$ cat src/rtl/gate_selftest_pkg.sv
// Shared types and constants for the gate-unit self-test controller.
// obs bit order is {and, or, not, nand, nor, xor, xnor}, MSB first.
package gate_selftest_pkg;

   localparam int unsigned NUM_VEC = 4;
   localparam int unsigned VEC_W   = 2;
   localparam int unsigned OBS_W   = 7;
   localparam int unsigned CNT_W   = 8;
   localparam int unsigned ERR_W   = 3;

   localparam int unsigned OBS_AND  = 6;
   localparam int unsigned OBS_OR   = 5;
   localparam int unsigned OBS_NOT  = 4;
   localparam int unsigned OBS_NAND = 3;
   localparam int unsigned OBS_NOR  = 2;
   localparam int unsigned OBS_XOR  = 1;
   localparam int unsigned OBS_XNOR = 0;

   typedef enum logic [1:0] {
      ST_IDLE  = 2'd0,
      ST_APPLY = 2'd1,
      ST_DONE  = 2'd2
   } state_e;

   // Number of failing vectors in a per-vector mismatch mask.
   function automatic logic [ERR_W-1:0] popcount_mask(input logic [NUM_VEC-1:0] m);
      logic [ERR_W-1:0] n;
      n = '0;
      for (int i = 0; i < NUM_VEC; i++) begin
         n = n + ERR_W'(m[i]);
      end
      return n;
   endfunction

endpackage

$ cat src/rtl/gate_model.sv
// Reference response of a correct basic gate unit for operands a and b.
module gate_model
   import gate_selftest_pkg::*;
(
   input  logic             a,
   input  logic             b,
   output logic [OBS_W-1:0] expected
);

   always_comb begin
      expected           = '0;
      expected[OBS_AND]  = a & b;
      expected[OBS_OR]   = a | b;
      expected[OBS_NOT]  = ~a;
      expected[OBS_NAND] = ~(a & b);
      expected[OBS_NOR]  = ~(a | b);
      expected[OBS_XOR]  = a ^ b;
      expected[OBS_XNOR] = ~(a ^ b);
   end

endmodule

$ cat src/rtl/gate_selftest_ctrl.sv
// Sweeps the four operand pairs through a gate unit, holds each for DWELL
// cycles, compares the observed outputs and reports a registered verdict.
module gate_selftest_ctrl
   import gate_selftest_pkg::*;
#(
   parameter int unsigned DWELL = 10
) (
   input  logic               clk,
   input  logic               rst,
   input  logic               start,
   input  logic [OBS_W-1:0]   obs,
   output logic               in1,
   output logic               in2,
   output logic               busy,
   output logic               done,
   output logic               pass,
   output logic [NUM_VEC-1:0] fail_mask,
   output logic [ERR_W-1:0]   err_count
);

   state_e             state_q, state_d;
   logic [VEC_W-1:0]   vec_q, vec_d;
   logic [CNT_W-1:0]   cnt_q, cnt_d;
   logic               in1_q, in1_d, in2_q, in2_d;
   logic               busy_q, busy_d, done_q, done_d, pass_q, pass_d;
   logic [NUM_VEC-1:0] mask_q, mask_d;
   logic [ERR_W-1:0]   err_q, err_d;

   logic [OBS_W-1:0]   exp_obs;
   logic [NUM_VEC-1:0] mask_upd;
   logic [VEC_W-1:0]   vec_nxt;
   logic               last_dwell, last_vec;

   gate_model u_gate_model (
      .a        (vec_q[1]),
      .b        (vec_q[0]),
      .expected (exp_obs)
   );

   assign last_dwell = (cnt_q == CNT_W'(DWELL - 1));
   assign last_vec   = (vec_q == VEC_W'(NUM_VEC - 1));
   assign vec_nxt    = vec_q + VEC_W'(1);
   assign mask_upd   = mask_q | (NUM_VEC'(obs != exp_obs) << vec_q);

   // Next-state and registered-output logic.
   always_comb begin
      state_d = state_q;
      vec_d   = vec_q;
      cnt_d   = cnt_q;
      in1_d   = in1_q;
      in2_d   = in2_q;
      busy_d  = busy_q;
      done_d  = done_q;
      pass_d  = pass_q;
      mask_d  = mask_q;
      err_d   = err_q;
      case (state_q)
         ST_IDLE, ST_DONE: begin
            if (start) begin
               state_d = ST_APPLY;
               vec_d   = '0;
               cnt_d   = '0;
               in1_d   = 1'b0;
               in2_d   = 1'b0;
               busy_d  = 1'b1;
               done_d  = 1'b0;
               pass_d  = 1'b0;
               mask_d  = '0;
               err_d   = '0;
            end
         end
         ST_APPLY: begin
            if (last_dwell) begin
               cnt_d  = '0;
               mask_d = mask_upd;
               if (last_vec) begin
                  state_d = ST_DONE;
                  vec_d   = '0;
                  in1_d   = 1'b0;
                  in2_d   = 1'b0;
                  busy_d  = 1'b0;
                  done_d  = 1'b1;
                  pass_d  = (mask_upd == '0);
                  err_d   = popcount_mask(mask_upd);
               end else begin
                  vec_d = vec_nxt;
                  in1_d = vec_nxt[1];
                  in2_d = vec_nxt[0];
               end
            end else begin
               cnt_d = cnt_q + CNT_W'(1);
            end
         end
         default: state_d = ST_IDLE;
      endcase
   end

   always_ff @(posedge clk or posedge rst) begin
      if (rst) begin
         state_q <= ST_IDLE;
         vec_q   <= '0;
         cnt_q   <= '0;
         in1_q   <= 1'b0;
         in2_q   <= 1'b0;
         busy_q  <= 1'b0;
         done_q  <= 1'b0;
         pass_q  <= 1'b0;
         mask_q  <= '0;
         err_q   <= '0;
      end else begin
         state_q <= state_d;
         vec_q   <= vec_d;
         cnt_q   <= cnt_d;
         in1_q   <= in1_d;
         in2_q   <= in2_d;
         busy_q  <= busy_d;
         done_q  <= done_d;
         pass_q  <= pass_d;
         mask_q  <= mask_d;
         err_q   <= err_d;
      end
   end

   assign in1       = in1_q;
   assign in2       = in2_q;
   assign busy      = busy_q;
   assign done      = done_q;
   assign pass      = pass_q;
   assign fail_mask = mask_q;
   assign err_count = err_q;

endmodule

$ cat config.mk
export PLATFORM = ihp-sg13g2
export DESIGN_NAME = gate_selftest_ctrl
export DESIGN_NICKNAME = d
export VERILOG_FILES = /design/src/rtl/gate_selftest_pkg.sv /design/src/rtl/gate_model.sv /design/src/rtl/gate_selftest_ctrl.sv
export SDC_FILE = /design/constraint.sdc
export NUM_CORES = 1
export LEC_CHECK = 0
export BUFFER_PORTS_ARGS = -buffer_cell sg13g2_buf_2
export CAP_MARGIN = 5
export CORE_ASPECT_RATIO = 1.2
export CORE_MARGIN = 17
export CORE_UTILIZATION = 52
export CTS_CLUSTER_SIZE = 7
export DETAILED_ROUTE_END_ITERATION = 16
export GPL_ROUTABILITY_DRIVEN = 0
export PLACE_DENSITY = 0.89
export SLEW_MARGIN = 20
export SYNTH_ARGS = -nofsm -noshare
export SYNTH_HDL_FRONTEND = slang
export SYNTH_SLANG_ARGS = --single-unit
$ cat constraint.sdc
create_clock -name clk -period 1.4 [get_ports clk]
set_input_delay 0.07 -clock clk [delete_from_list [all_inputs] [get_ports clk]]
set_output_delay 0.07 -clock clk [all_outputs]
set_load 0.02 [all_outputs]
==> results of run 1 <==
registers in the layout, summed over array words and instances, names as in the netlist:
signal,flops
cnt_q,8
done,1
vec_q,2
busy,1
err_count,3
fail_mask,4
pass,1
state_q,2
path summary, 6_finish.rpt:
kind | start | end | slack (ns) | cells past startpoint
setup / recovery | vec_q[0]$_DFFE_PP0P_ | err_count[0]$_DFFE_PP0P_ | 0.07 | 9
hold / removal | start | state_q[0]$_DFFE_PP0P_ | 0.13 | 3
setup reg to reg | vec_q[0]$_DFFE_PP0P_ | err_count[0]$_DFFE_PP0P_ | 0.07 | 9
hold reg to reg | err_count[2]$_DFFE_PP0P_ | err_count[2]$_DFFE_PP0P_ | 0.29 | 2
max in group asynchronous | rst | vec_q[1]$_DFFE_PP0P_ | 0.96 | 3
min in group asynchronous | rst | state_q[1]$_DFFE_PP0P_ | 0.18 | 2
power by group through the flow:
stage,clock [µW],sequential [µW],combinational (µW)
floorplan,0,1100,393
global placement,0,1070,593
detailed placement,0,1070,601
CTS,272,1070,601
global route,301,1080,692
finish,264,1070,621
layout make-up:
class,instances,area (µm²)
Fill cell,257,1830
Multi-Input combinational cell,157,1530
Clock inverter,2,10.9
Inverter,12,65.3
Timing Repair Buffer,47,385
Sequential cell,22,1080
Clock buffer,5,72.6
metrics by stage:
stage / instances / utilization / total power [µW] / setup WS [ns]
3_5_place_dp: 234 / 0.607 / 1670 / 0.0558
2_1_floorplan: 196 / - / 1490 / 0.0966
3_3_place_gp: 234 / 0.607 / 1660 / 0.0610
6_report: 245 / 0.633 / 1950 / 0.0690
4_1_cts: 241 / 0.624 / 1940 / 0.0386
5_1_grt: 245 / 0.633 / 2070 / 0.00840
synthesized netlist by cell type, drive strengths merged:
cell and number:
a21o 8, a21oi 13, a221oi 3, a22oi 6, and2 9, buf 5, dfrbpq 22, inv 12
mux2 2, nand2 12, nand2b 14, nand3 10, nand3b 3, nand4 5, nor2 16, nor2b 12
nor3 9, nor4 2, o21ai 25, or2 4, or3 2, xor2 2
cell families after synthesis:
family / count (synthesis) / share of synthesized area
simple gates: 98 / 0.330
xor+xnor: 2 / 0.0106
buf+inv: 17 / 0.0484
compound gates: 55 / 0.204
flops: 22 / 0.394
mux: 2 / 0.0139
metal layers:
metal	part of all wire	vias to the layer above	track usage	wire length [µm]
Metal1	-	803	-	-
Metal2	0.51	704	0.175	2650
Metal3	0.40	72	0.0949	2110
Metal4	0.084	3	0.00861	437
Metal5	0.0036	-	0	19
cell usage in the layout, fill, tap and decap left out, types with 5 or more instances in the layout:
cell type        count
sg13g2_a21o_1        7
sg13g2_a21oi_1      13
sg13g2_a22oi_1       6
sg13g2_and2_1        7
sg13g2_buf_1        23
sg13g2_buf_2        24
sg13g2_buf_4         5
sg13g2_dfrbpq_1     22
sg13g2_inv_1        14
sg13g2_nand2_1      11
sg13g2_nand2b_1     14
sg13g2_nand3_1      10
sg13g2_nand4_1       5
sg13g2_nor2_1       15
sg13g2_nor2b_1      11
sg13g2_nor3_1        7
sg13g2_o21ai_1      25
critical path, cell delays in order (launching register included):
cell and delay [ns]:
sg13g2_dfrbpq_1 0.19, sg13g2_buf_2 0.12, sg13g2_buf_1 0.11, sg13g2_nor3_1 0.08, sg13g2_o21ai_1 0.11, sg13g2_inv_1 0.05
sg13g2_a221oi_1 0.24, sg13g2_nand4_1 0.16, sg13g2_a21o_1 0.13, sg13g2_nand3_1 0.03
repair_timing:
item,in CTS,in global routing
setup buffers,0,4
endpoints found under the setup margin,0,2
resized for setup,0,4
==> insert_results.sql, run 1 <==
INSERT INTO impl_metrics (metric_group, metric, value, unit) VALUES
('grt', 'overflow', '0', ''),
('grt', 'antenna_violations_before_repair', '0', ''),
('detailed_routing', 'final_antenna_net_count', '0', ''),
('clocking', 'cts_hold_buffers', '0', ''),
('synth', 'synthCells', '196', ''),
('synth', 'synth-warning-count', '1', ''),
('detailed_routing', 'detail_route.wl_per_cell', '21.3', 'µm'),
('run_status', 'status', 'completed', ''),
('synth', 'mappedNetlistNets', '206', ''),
('timing', 'maxClockFrequency', '751', 'MHz'),
('timing', 'maxSlewHeadroom', '0.898', ''),
('die', 'row_count', '20', ''),
('detailed_routing', 'initialDrtViolationCount', '122', ''),
('die', 'dieHeight', '113', 'µm'),
('clocking', 'clock_tree.root_cell', 'sg13g2_buf_4', ''),
('die', 'design.die.area', '0.0114', 'mm²'),
('timing', 'worst_clock_skew', '0.00454', 'ns'),
('grt', 'track_usage', '0.0670', ''),
('critical_path', 'critical_path_end_type', 'flop', ''),
('synth', 'cell_area_synth', '0.00274', 'mm²'),
('placed_design', 'detailed_place_hpwl', '4220', 'µm'),
('synth', 'synth.distinct_cells', '33', ''),
('pwr', 'seq_power_share', '0.546', ''),
('critical_path', 'startpoint_type', 'flop', ''),
('clocking', 'clock_sink_count', '22', ''),
('detailed_routing', 'post-route-drc-count', '0', ''),
('placed_design', 'detailed_place.area', '0.00302', 'mm²'),
('timing', 'rsz0062_at_grt', 'no', ''),
('clocking', 'worstSkewPairLatency', '0.19', 'ns'),
('job', 'drv.max_cap_violation_count', '0', ''),
('clocking', 'h-tree-depth', '2', ''),
('synth', 'seq_area_frac_synth', '0.394', ''),
('finish', 'final_design_area_no_fill', '0.00315', 'mm²'),
('clocking', 'clock_pin_slew_on_the_worst_setup_and_hold_paths', '0.04', 'ns'),
('synth', 'post-synth-top-area-cell', 'sg13g2_dfrbpq_1', ''),
('clocking', 'ctsLongestPathBuffers', '2', ''),
('finish', 'final_nets', '255', ''),
('detailed_routing', 'via_count', '1582', ''),
('grt', 'first_global_vias', '1506', ''),
('timing', 'totalNegativeSetupSlack', '0', 'ns'),
('timing', 'max_fanout_violation_count', '0', ''),
('timing', 'final_worst_path_cycle_share', '0.951', ''),
('timing', 'timing.final.crit_period', '1.33', 'ns'),
('finish', 'antennaDiodeCount', '0', ''),
('timing', 'slew_viol_final', '0', ''),
('die', 'floorplan.core_area', '0.00497', 'mm²'),
('finish', 'share_of_final_layout_standard_cells_stronger_than_drive_strength_1', '0.163', ''),
('placed_design', 'io_buffer_count', '21', ''),
('pwr', 'p_comb_frac', '0.318', ''),
('timing', 'finalHoldViolCount', '0', ''),
('detailed_routing', 'drt-vias-per-instance', '6.46', ''),
('die', 'initial_core_utilization', '0.550', ''),
('critical_path', 'worstSetupPathType', 'flop to flop', ''),
('timing', 'count_of_final_setup_violators', '0', ''),
('finish', 'synthToLayoutAreaGrowth', '15.0', '%'),
('timing', 'hold-worst-slack', '0.134', 'ns'),
('pwr', 'p_int', '1390', 'µW'),
('synth', 'synth.top_cells.by_area', 'sg13g2_dfrbpq_1, sg13g2_o21ai_1, sg13g2_nand2b_1, sg13g2_a21oi_1, sg13g2_nor2_1', ''),
('die', 'io_pins', '22', ''),
('clocking', 'tritoncts', 'done', ''),
('synth', 'synth_top_cell_area_share', '0.394', ''),
('grt', 'pin_count_of_the_biggest_net_entering_global_routing', '9', ''),
('pwr', 'power.share.switching', '0.285', ''),
('detailed_routing', 'drt_first_pass_iters', '4', ''),
('clocking', 'cts-buffers-inserted', '5', ''),
('detailed_routing', 'routed_wirelength', '5220', 'µm'),
('pwr', 'ir_worst_vdd', '0.00749', 'V'),
('worst_hold_path', 'min_path_type', 'input pin to flop', ''),
('pwr', 'cellPowerDensity', '620', 'mW/mm²'),
('grt', 'global_route_wire_length_before_repair', '8480', 'µm'),
('die', 'tapCellCount', '0', ''),
('synth', 'avgSynthCellArea', '14.0', 'µm²'),
('pwr', 'power_switching', '557', 'µW'),
('timing', 'max_slew.worst_pin.slew', '0.256', 'ns'),
('pwr', 'power.static_leakage', '0.132', 'µW'),
('critical_path', 'cp_data_arrival_time', '1.40', 'ns'),
('synth', 'synth_seq_cells', '22', ''),
('pwr', 'power.clock.fraction', '0.135', ''),
('die', 'die_width', '100', 'µm'),
('critical_path', 'critical_path_peak_fanout', '8', ''),
('critical_path', 'worst_endpoint_required_time', '1.47', 'ns');
(Power assumes the default switching activity.)
==> run 2: changes to the inputs <==
--- a/config.mk
+++ b/config.mk
@@ -9,11 +9,12 @@
 export CAP_MARGIN = 5
 export CORE_ASPECT_RATIO = 1.2
 export CORE_MARGIN = 17
-export CORE_UTILIZATION = 52
+export CORE_UTILIZATION = 54
+export CTS_BUF_LIST = sg13g2_buf_4
 export CTS_CLUSTER_SIZE = 7
 export DETAILED_ROUTE_END_ITERATION = 16
 export GPL_ROUTABILITY_DRIVEN = 0
-export PLACE_DENSITY = 0.89
+export PLACE_DENSITY = 0.91
 export SLEW_MARGIN = 20
 export SYNTH_ARGS = -nofsm -noshare
 export SYNTH_HDL_FRONTEND = slang
==> constraint.sdc (replaced) <==
create_clock -name clk -period 1.15 [get_ports clk]
set_input_delay 0.0575 -clock clk [delete_from_list [all_inputs] [get_ports clk]]
set_output_delay 0.0575 -clock clk [all_outputs]
set_load 0.02 [all_outputs]
==> insert_results.sql, run 2 (synthesis gave the netlist of run 1 again) <==
INSERT INTO impl_metrics (metric_group, metric, value, unit) VALUES
('run_status', 'status', 'finished with violations', ''),
('run_status', 'violations', 'setup timing', ''),
('finish', 'sequential_cell_area', '0.00109', 'mm²'),
('detailed_routing', 'drt_first_pass_iters', '4', ''),
('finish', 'multiInputGateArea', '0.00157', 'mm²'),
('clocking', 'worstSkewPairLatency', '0.19', 'ns'),
('critical_path', 'cp-startpoint', 'vec_q[0]$_DFFE_PP0P_', ''),
('timing', 'totalNegativeSetupSlack', '-0.416', 'ns'),
('timing', 'max_slew.worst_pin.slew', '0.230', 'ns'),
('pwr', 'power.clock.fraction', '0.132', ''),
('die', 'die_width', '99.0', 'µm'),
('timing', 'timing.final.crit_period', '1.26', 'ns'),
('timing', 'post-route-worst-setup-slack', '-0.106', 'ns'),
('clocking', 'h-tree-depth', '2', ''),
('pwr', 'p_comb_frac', '0.366', ''),
('critical_path', 'critPathMaxStageDelay', '0.21', 'ns'),
('detailed_routing', 'routed_wirelength', '6530', 'µm'),
('detailed_routing', 'initialDrtViolationCount', '170', ''),
('clocking', 'tritoncts', 'done', ''),
('timing', 'finalHoldViolCount', '0', ''),
('detailed_routing', 'via_count', '1780', ''),
('detailed_routing', 'post-route-drc-count', '0', ''),
('timing', 'max_fanout_violation_count', '0', ''),
('pwr', 'power.total', '2570', 'µW'),
('timing', 'maxClockFrequency', '796', 'MHz'),
('die', 'row_count', '20', ''),
('critical_path', 'worstSetupPathType', 'flop to flop', ''),
('grt', 'pin_count_of_the_biggest_net_entering_global_routing', '9', ''),
('critical_path', 'worst_endpoint_required_time', '1.23', 'ns'),
('placed_design', 'detailed_place_hpwl', '5100', 'µm'),
('pwr', 'power.share.switching', '0.299', ''),
('timing', 'final_worst_path_cycle_share', '1.09', ''),
('timing', 'worst_clock_skew', '0.00677', 'ns'),
('die', 'design.die.area', '0.0111', 'mm²'),
('detailed_routing', 'final_antenna_net_count', '0', ''),
('clocking', 'clock_tree.root_cell', 'sg13g2_buf_4', ''),
('finish', 'registers.top_by_ff_count', 'cnt_q', ''),
('critical_path', 'critical_path_peak_fanout', '5', ''),
('timing', 'count_of_final_setup_violators', '7', ''),
('finish', 'fillers', '233', ''),
('grt', 'track_usage', '0.0837', ''),
('die', 'initial_core_utilization', '0.563', ''),
('timing', 'maxSlewHeadroom', '0.908', ''),
('critical_path', 'path_buf_inv', '2', ''),
('detailed_routing', 'detail_route.wl_per_cell', '22.1', 'µm'),
('pwr', 'power_switching', '769', 'µW'),
('critical_path', 'worstPathCellList', 'and2_2 -> o21ai_1 -> nor3_2 -> o21ai_1 -> buf_2 -> buf_1 -> a221oi_1 -> o21ai_1 -> a21o_1', ''),
('finish', 'share_of_final_layout_standard_cells_stronger_than_drive_strength_1', '0.217', ''),
('finish', 'synthToLayoutAreaGrowth', '31.7', '%'),
('clocking', 'clock_sink_count', '22', ''),
('critical_path', 'critPathSlowestCell', 'sg13g2_dfrbpq_2', ''),
('grt', 'overflow', '0', ''),
('job', 'drv.max_cap_violation_count', '0', ''),
('worst_hold_path', 'min_path_type', 'input pin to async pin', ''),
('grt', 'antenna_violations_before_repair', '0', ''),
('grt', 'global_route_wire_length_before_repair', '10400', 'µm'),
('die', 'io_pins', '22', ''),
('timing', 'rsz0062_at_grt', 'yes', ''),
('critical_path', 'cp_data_arrival_time', '1.34', 'ns'),
('critical_path', 'critical_path_end_type', 'flop', ''),
('clocking', 'cts-buffers-inserted', '5', ''),
('pwr', 'seq_power_share', '0.502', ''),
('pwr', 'power.static_leakage', '0.100', 'µW'),
('critical_path', 'startpoint_type', 'flop', ''),
('placed_design', 'io_buffer_count', '21', ''),
('clocking', 'ctsLongestPathBuffers', '2', ''),
('die', 'floorplan.core_area', '0.00486', 'mm²'),
('finish', 'layout_commonest_cell', 'sg13g2_buf_1', ''),
('critical_path', 'reg2reg_from', 'vec_q[0]$_DFFE_PP0P_', ''),
('critical_path', 'most_repeated_library_cell_on_the_critical_path', 'sg13g2_o21ai_1', ''),
('pwr', 'cellPowerDensity', '714', 'mW/mm²'),
('pwr', 'ir_worst_vdd', '0.0123', 'V'),
('die', 'tapCellCount', '0', ''),
('pwr', 'p_int', '1810', 'µW'),
('finish', 'max_ffs_per_register', '8', ''),
('finish', 'final_nets', '304', ''),
('critical_path', 'timing.critical_path.max_delay_family', 'compound AO/OA/AOI/OAI gates', ''),
('clocking', 'clock_pin_slew_on_the_worst_setup_and_hold_paths', '0.04', 'ns'),
('grt', 'first_global_vias', '1745', ''),
('die', 'dieHeight', '112', 'µm'),
('finish', 'antennaDiodeCount', '0', ''),
('detailed_routing', 'drt-vias-per-instance', '6.03', ''),
('timing', 'slew_viol_final', '0', ''),
('finish', 'leading_cell_types_in_the_layout_fill_and_taps_excluded', 'sg13g2_buf_1, sg13g2_buf_2, sg13g2_o21ai_1, sg13g2_dfrbpq_1', '');
==> run 2: cell types whose count changed in the layout (fill, tap and decap cells not counted), sizes merged <==
cell | before | now
buf | 52 | 101
inv | 14 | 15
==> run 2: per-stage QoR <==
step / setup WS (ns) / instance area, µm² / hold WS, ns / instances / util
6_report: -0.106 / 3600 / 0.155 / 295 / 0.741
5_1_grt: -0.192 / 3600 / 0.153 / 295 / 0.741
4_1_cts: -0.0868 / 3510 / 0.150 / 293 / 0.721
3_5_place_dp: -0.161 / 3360 / 0.281 / 280 / 0.691
3_3_place_gp: -0.0901 / 3360 / 0.276 / 280 / 0.691
2_1_floorplan: -0.140 / 2750 / 0.199 / 196 / -
==> run 2: final timing paths <==
path | to | slack, ns | depth (start not counted)
hold / removal | cnt_q[5]$_DFFE_PP0P_ | 0.16 | 2
setup / recovery | err_count[1]$_DFFE_PP0P_ | -0.11 | 9
max in group asynchronous | cnt_q[3]$_DFFE_PP0P_ | 0.70 | 3
min in group clk | cnt_q[6]$_DFFE_PP0P_ | 0.16 | 3
setup reg to reg | err_count[1]$_DFFE_PP0P_ | -0.11 | 9
hold reg to reg | err_count[2]$_DFFE_PP0P_ | 0.29 | 2
==> run 2: power groups by stage <==
stage                     combinational [µW]  sequential [µW]  clock (µW)
after floorplan                          482             1340           0
after global placement                   811             1290           0
after detailed placement                 849             1300           0
after CTS                                885             1290         345
after global routing                    1040             1300         371
final                                    942             1290         339
==> run 2: worst reg2reg max path, stage by stage (launching register included) <==
cell and delay, ns:
sg13g2_dfrbpq_2 0.21, sg13g2_and2_2 0.12, sg13g2_o21ai_1 0.11, sg13g2_nor3_2 0.13
sg13g2_o21ai_1 0.08, sg13g2_buf_2 0.10, sg13g2_buf_1 0.08, sg13g2_a221oi_1 0.14
sg13g2_o21ai_1 0.08, sg13g2_a21o_1 0.11
==> run 2: timing repair <==
action,in CTS,in global routing
hold buffers,0,0
endpoints found under the hold margin,0,0
pin swaps,9,10
setup buffers,5,2
resized for setup,9,17
setup endpoints to repair,8,13
==> run 2: layout make-up <==
| cell class | count | share of cell area |
|---|---|---|
| Clock buffer | 5 | 0.0201 |
| Clock inverter | 3 | 0.00453 |
| Inverter | 12 | 0.0186 |
| Multi-Input combinational cell | 157 | 0.437 |
| Sequential cell | 22 | 0.302 |
| Timing Repair Buffer | 96 | 0.218 |
==> run 2: per-layer routing <==
metal,track usage,vias up,wire (µm)
Metal2,0.248,781,3640
Metal1,-,906,-
Metal3,0.0967,93,2270
Metal4,0.00880,0,622
Metal5,0,-,0
==> run 3: changes to the inputs <==
--- a/config.mk
+++ b/config.mk
@@ -5,7 +5,7 @@
 export SDC_FILE = /design/constraint.sdc
 export NUM_CORES = 1
 export LEC_CHECK = 0
-export BUFFER_PORTS_ARGS = -buffer_cell sg13g2_buf_2
+export BUFFER_PORTS_ARGS = -buffer_cell sg13g2_buf_4
 export CAP_MARGIN = 5
 export CORE_ASPECT_RATIO = 1.2
 export CORE_MARGIN = 17
==> insert_results.sql, run 3 (synthesis gave the netlist of run 1 again) <==
INSERT INTO impl_metrics (metric_group, metric, value, unit) VALUES
('run_status', 'status', 'finished with violations', ''),
('run_status', 'violations', 'setup timing', ''),
('timing', 'timing.final.crit_period', '1.29', 'ns'),
('grt', 'pin_count_of_the_biggest_net_entering_global_routing', '9', ''),
('detailed_routing', 'initialDrtViolationCount', '181', ''),
('critical_path', 'critical_path_peak_fanout', '5', ''),
('pwr', 'cellPowerDensity', '697', 'mW/mm²'),
('die', 'row_count', '20', ''),
('timing', 'rsz0062_at_grt', 'yes', ''),
('timing', 'maxSlewHeadroom', '0.907', ''),
('critical_path', 'reg2reg_from', 'vec_q[1]$_DFFE_PP0P_', ''),
('pwr', 'p_int', '1850', 'µW'),
('detailed_routing', 'routed_wirelength', '7070', 'µm'),
('critical_path', 'cp-startpoint', 'vec_q[1]$_DFFE_PP0P_', ''),
('clocking', 'ctsLongestPathBuffers', '2', ''),
('finish', 'leading_cell_types_in_the_layout_fill_and_taps_excluded', 'sg13g2_buf_1, sg13g2_buf_4, sg13g2_o21ai_1, sg13g2_dfrbpq_1', ''),
('detailed_routing', 'drt_first_pass_iters', '4', ''),
('critical_path', 'worst_endpoint_required_time', '1.23', 'ns'),
('finish', 'fin_cells', '300', ''),
('timing', 'post-route-worst-setup-slack', '-0.144', 'ns'),
('finish', 'layout_commonest_cell', 'sg13g2_buf_1', ''),
('clocking', 'clock_tree.root_cell', 'sg13g2_buf_4', ''),
('pwr', 'seq_power_share', '0.492', ''),
('pwr', 'power.clock.fraction', '0.129', ''),
('placed_design', 'pre_cts_slack', '-0.149', 'ns'),
('detailed_routing', 'post-route-drc-count', '0', ''),
('timing', 'max_fanout_violation_count', '0', ''),
('clocking', 'h-tree-depth', '2', ''),
('timing', 'finalHoldViolCount', '0', ''),
('timing', 'max_slew.worst_pin.slew', '0.234', 'ns'),
('detailed_routing', 'metal4_length', '934', 'µm'),
('critical_path', 'cp-endpoint', 'err_count[0]$_DFFE_PP0P_', ''),
('clocking', 'worstSkewPairLatency', '0.19', 'ns'),
('clocking', 'cts_hold_buffers', '0', ''),
('critical_path', 'worstSetupPathType', 'flop to flop', ''),
('pwr', 'p_comb_frac', '0.379', ''),
('detailed_routing', 'via_count', '1856', ''),
('pwr', 'power_switching', '792', 'µW'),
('pwr', 'power.static_leakage', '0.0951', 'µW'),
('critical_path', 'r2r_end', 'err_count[0]$_DFFE_PP0P_', ''),
('finish', 'synthToLayoutAreaGrowth', '38.4', '%'),
('placed_design', 'io_buffer_count', '21', ''),
('finish', 'max_ffs_per_register', '8', ''),
('finish', 'registers.top_by_ff_count', 'cnt_q', ''),
('detailed_routing', 'wl_metal2', '3860', 'µm'),
('job', 'drv.max_cap_violation_count', '0', ''),
('die', 'dieHeight', '112', 'µm'),
('finish', 'final_nets', '310', ''),
('detailed_routing', 'detail_route.wl_per_cell', '23.6', 'µm'),
('finish', 'antennaDiodeCount', '0', ''),
('timing', 'slew_viol_final', '0', ''),
('placed_design', 'detailed_place_hpwl', '5020', 'µm'),
('clocking', 'tritoncts', 'done', ''),
('worst_hold_path', 'hold-path-cell-count', '3', ''),
('clocking', 'clock_pin_slew_on_the_worst_setup_and_hold_paths', '0.04', 'ns'),
('grt', 'first_global_vias', '1766', ''),
('pwr', 'ir_worst_vdd', '0.0139', 'V'),
('pwr', 'power.total', '2640', 'µW'),
('critical_path', 'startpoint_type', 'flop', ''),
('die', 'floorplan.core_area', '0.00486', 'mm²'),
('clocking', 'cts-buffers-inserted', '5', ''),
('detailed_routing', 'metal3WireLength', '2280', 'µm'),
('grt', 'track_usage', '0.0933', ''),
('pwr', 'power.share.switching', '0.300', ''),
('die', 'io_pins', '22', ''),
('worst_hold_path', 'min_path_type', 'input pin to flop', ''),
('timing', 'final_worst_path_cycle_share', '1.13', ''),
('grt', 'global_route_wire_length_before_repair', '11100', 'µm'),
('grt', 'antenna_violations_before_repair', '0', ''),
('timing', 'maxClockFrequency', '773', 'MHz'),
('critical_path', 'rr_worst_depth', '9', ''),
('finish', 'share_of_final_layout_standard_cells_stronger_than_drive_strength_1', '0.210', ''),
('detailed_routing', 'final_antenna_net_count', '0', ''),
('die', 'tapCellCount', '0', ''),
('critical_path', 'cp_data_arrival_time', '1.37', 'ns'),
('timing', 'count_of_final_setup_violators', '7', ''),
('clocking', 'clock_sink_count', '22', ''),
('die', 'initial_core_utilization', '0.563', ''),
('critical_path', 'critical_path_end_type', 'flop', ''),
('timing', 'worst_clock_skew', '0.00326', 'ns'),
('grt', 'overflow', '0', ''),
('detailed_routing', 'drt-vias-per-instance', '6.19', ''),
('critical_path', 'r2r_slack', '-0.14', 'ns'),
('placed_design', 'post-place-cells', '286', ''),
('die', 'die_width', '99.0', 'µm'),
('die', 'design.die.area', '0.0111', 'mm²');
-- run 3: cell types whose count changed in the layout (fill, tap and decap cells not counted) --
cell,before,now
sg13g2_buf_4,7,27
sg13g2_buf_2,32,11
sg13g2_inv_2,1,0
sg13g2_nor2_1,14,13
sg13g2_dfrbpq_2,5,4
sg13g2_buf_1,61,67
sg13g2_dfrbpq_1,17,18
sg13g2_buf_16,0,1
sg13g2_nor2_2,2,3
-- run 3: how the worst min path moves through the flow --
stage / slack [ns] / endpoint / start
after floorplan: 0.20 / state_q[0]$_DFFE_PP0P_ / start
final: 0.14 / cnt_q[6]$_DFFE_PP0P_ / start
after CTS: 0.15 / cnt_q[6]$_DFFE_PP0P_ / start
after global placement: 0.27 / err_count[2]$_DFFE_PP0P_ / err_count[2]$_DFFE_PP0P_
after global routing: 0.16 / cnt_q[6]$_DFFE_PP0P_ / start
after detailed placement: 0.28 / err_count[2]$_DFFE_PP0P_ / err_count[2]$_DFFE_PP0P_
-- run 3: final cells by class --
cell class | instances | area (µm²)
Clock buffer | 5 | 72.6
Clock inverter | 2 | 10.9
Fill cell | 213 | 1080
Inverter | 12 | 65.3
Multi-Input combinational cell | 157 | 1580
Sequential cell | 22 | 1090
Timing Repair Buffer | 102 | 974
-- run 3: routing by layer --
layer / share of wire / up-vias / GRT usage
Metal1: - / 913 / -
Metal2: 0.55 / 808 / 0.275
Metal3: 0.32 / 133 / 0.0991
Metal4: 0.13 / 2 / 0.0229
Metal5: 0.00014 / - / 0
-- run 3: critical path, stage by stage (launching register included) --
cell and delay, ns:
sg13g2_dfrbpq_2 0.20, sg13g2_buf_1 0.07, sg13g2_nand2b_1 0.08, sg13g2_buf_2 0.11, sg13g2_o21ai_1 0.07, sg13g2_a221oi_1 0.20, sg13g2_buf_1 0.12, sg13g2_nand4_1 0.12
sg13g2_a21o_1 0.14, sg13g2_nand3_1 0.05
-- run 3: power groups by stage --
stage | clock network [µW] | registers (µW) | logic [µW]
finish | 341 | 1300 | 999
global route | 379 | 1310 | 1100
detailed placement | 0 | 1300 | 902
floorplan | 0 | 1340 | 482
CTS | 344 | 1290 | 961
global placement | 0 | 1290 | 869
-- run 3: timing repair --
item,CTS,global route
setup endpoints to repair,7,15
pin swaps,11,9
resized for setup,14,8
hold endpoints to repair,0,0
setup buffers,7,6
cloned,0,0
-- run 3: metrics by stage --
stage / utilization / setup TNS (ns) / cell area [µm²] / hold slack (ns)
2_1_floorplan: - / -0.526 / 2750 / 0.199
6_report: 0.779 / -0.506 / 3790 / 0.144
3_3_place_gp: 0.728 / -0.127 / 3540 / 0.275
3_5_place_dp: 0.728 / -0.361 / 3540 / 0.284
5_1_grt: 0.779 / -1.20 / 3790 / 0.161
4_1_cts: 0.771 / -0.252 / 3750 / 0.148
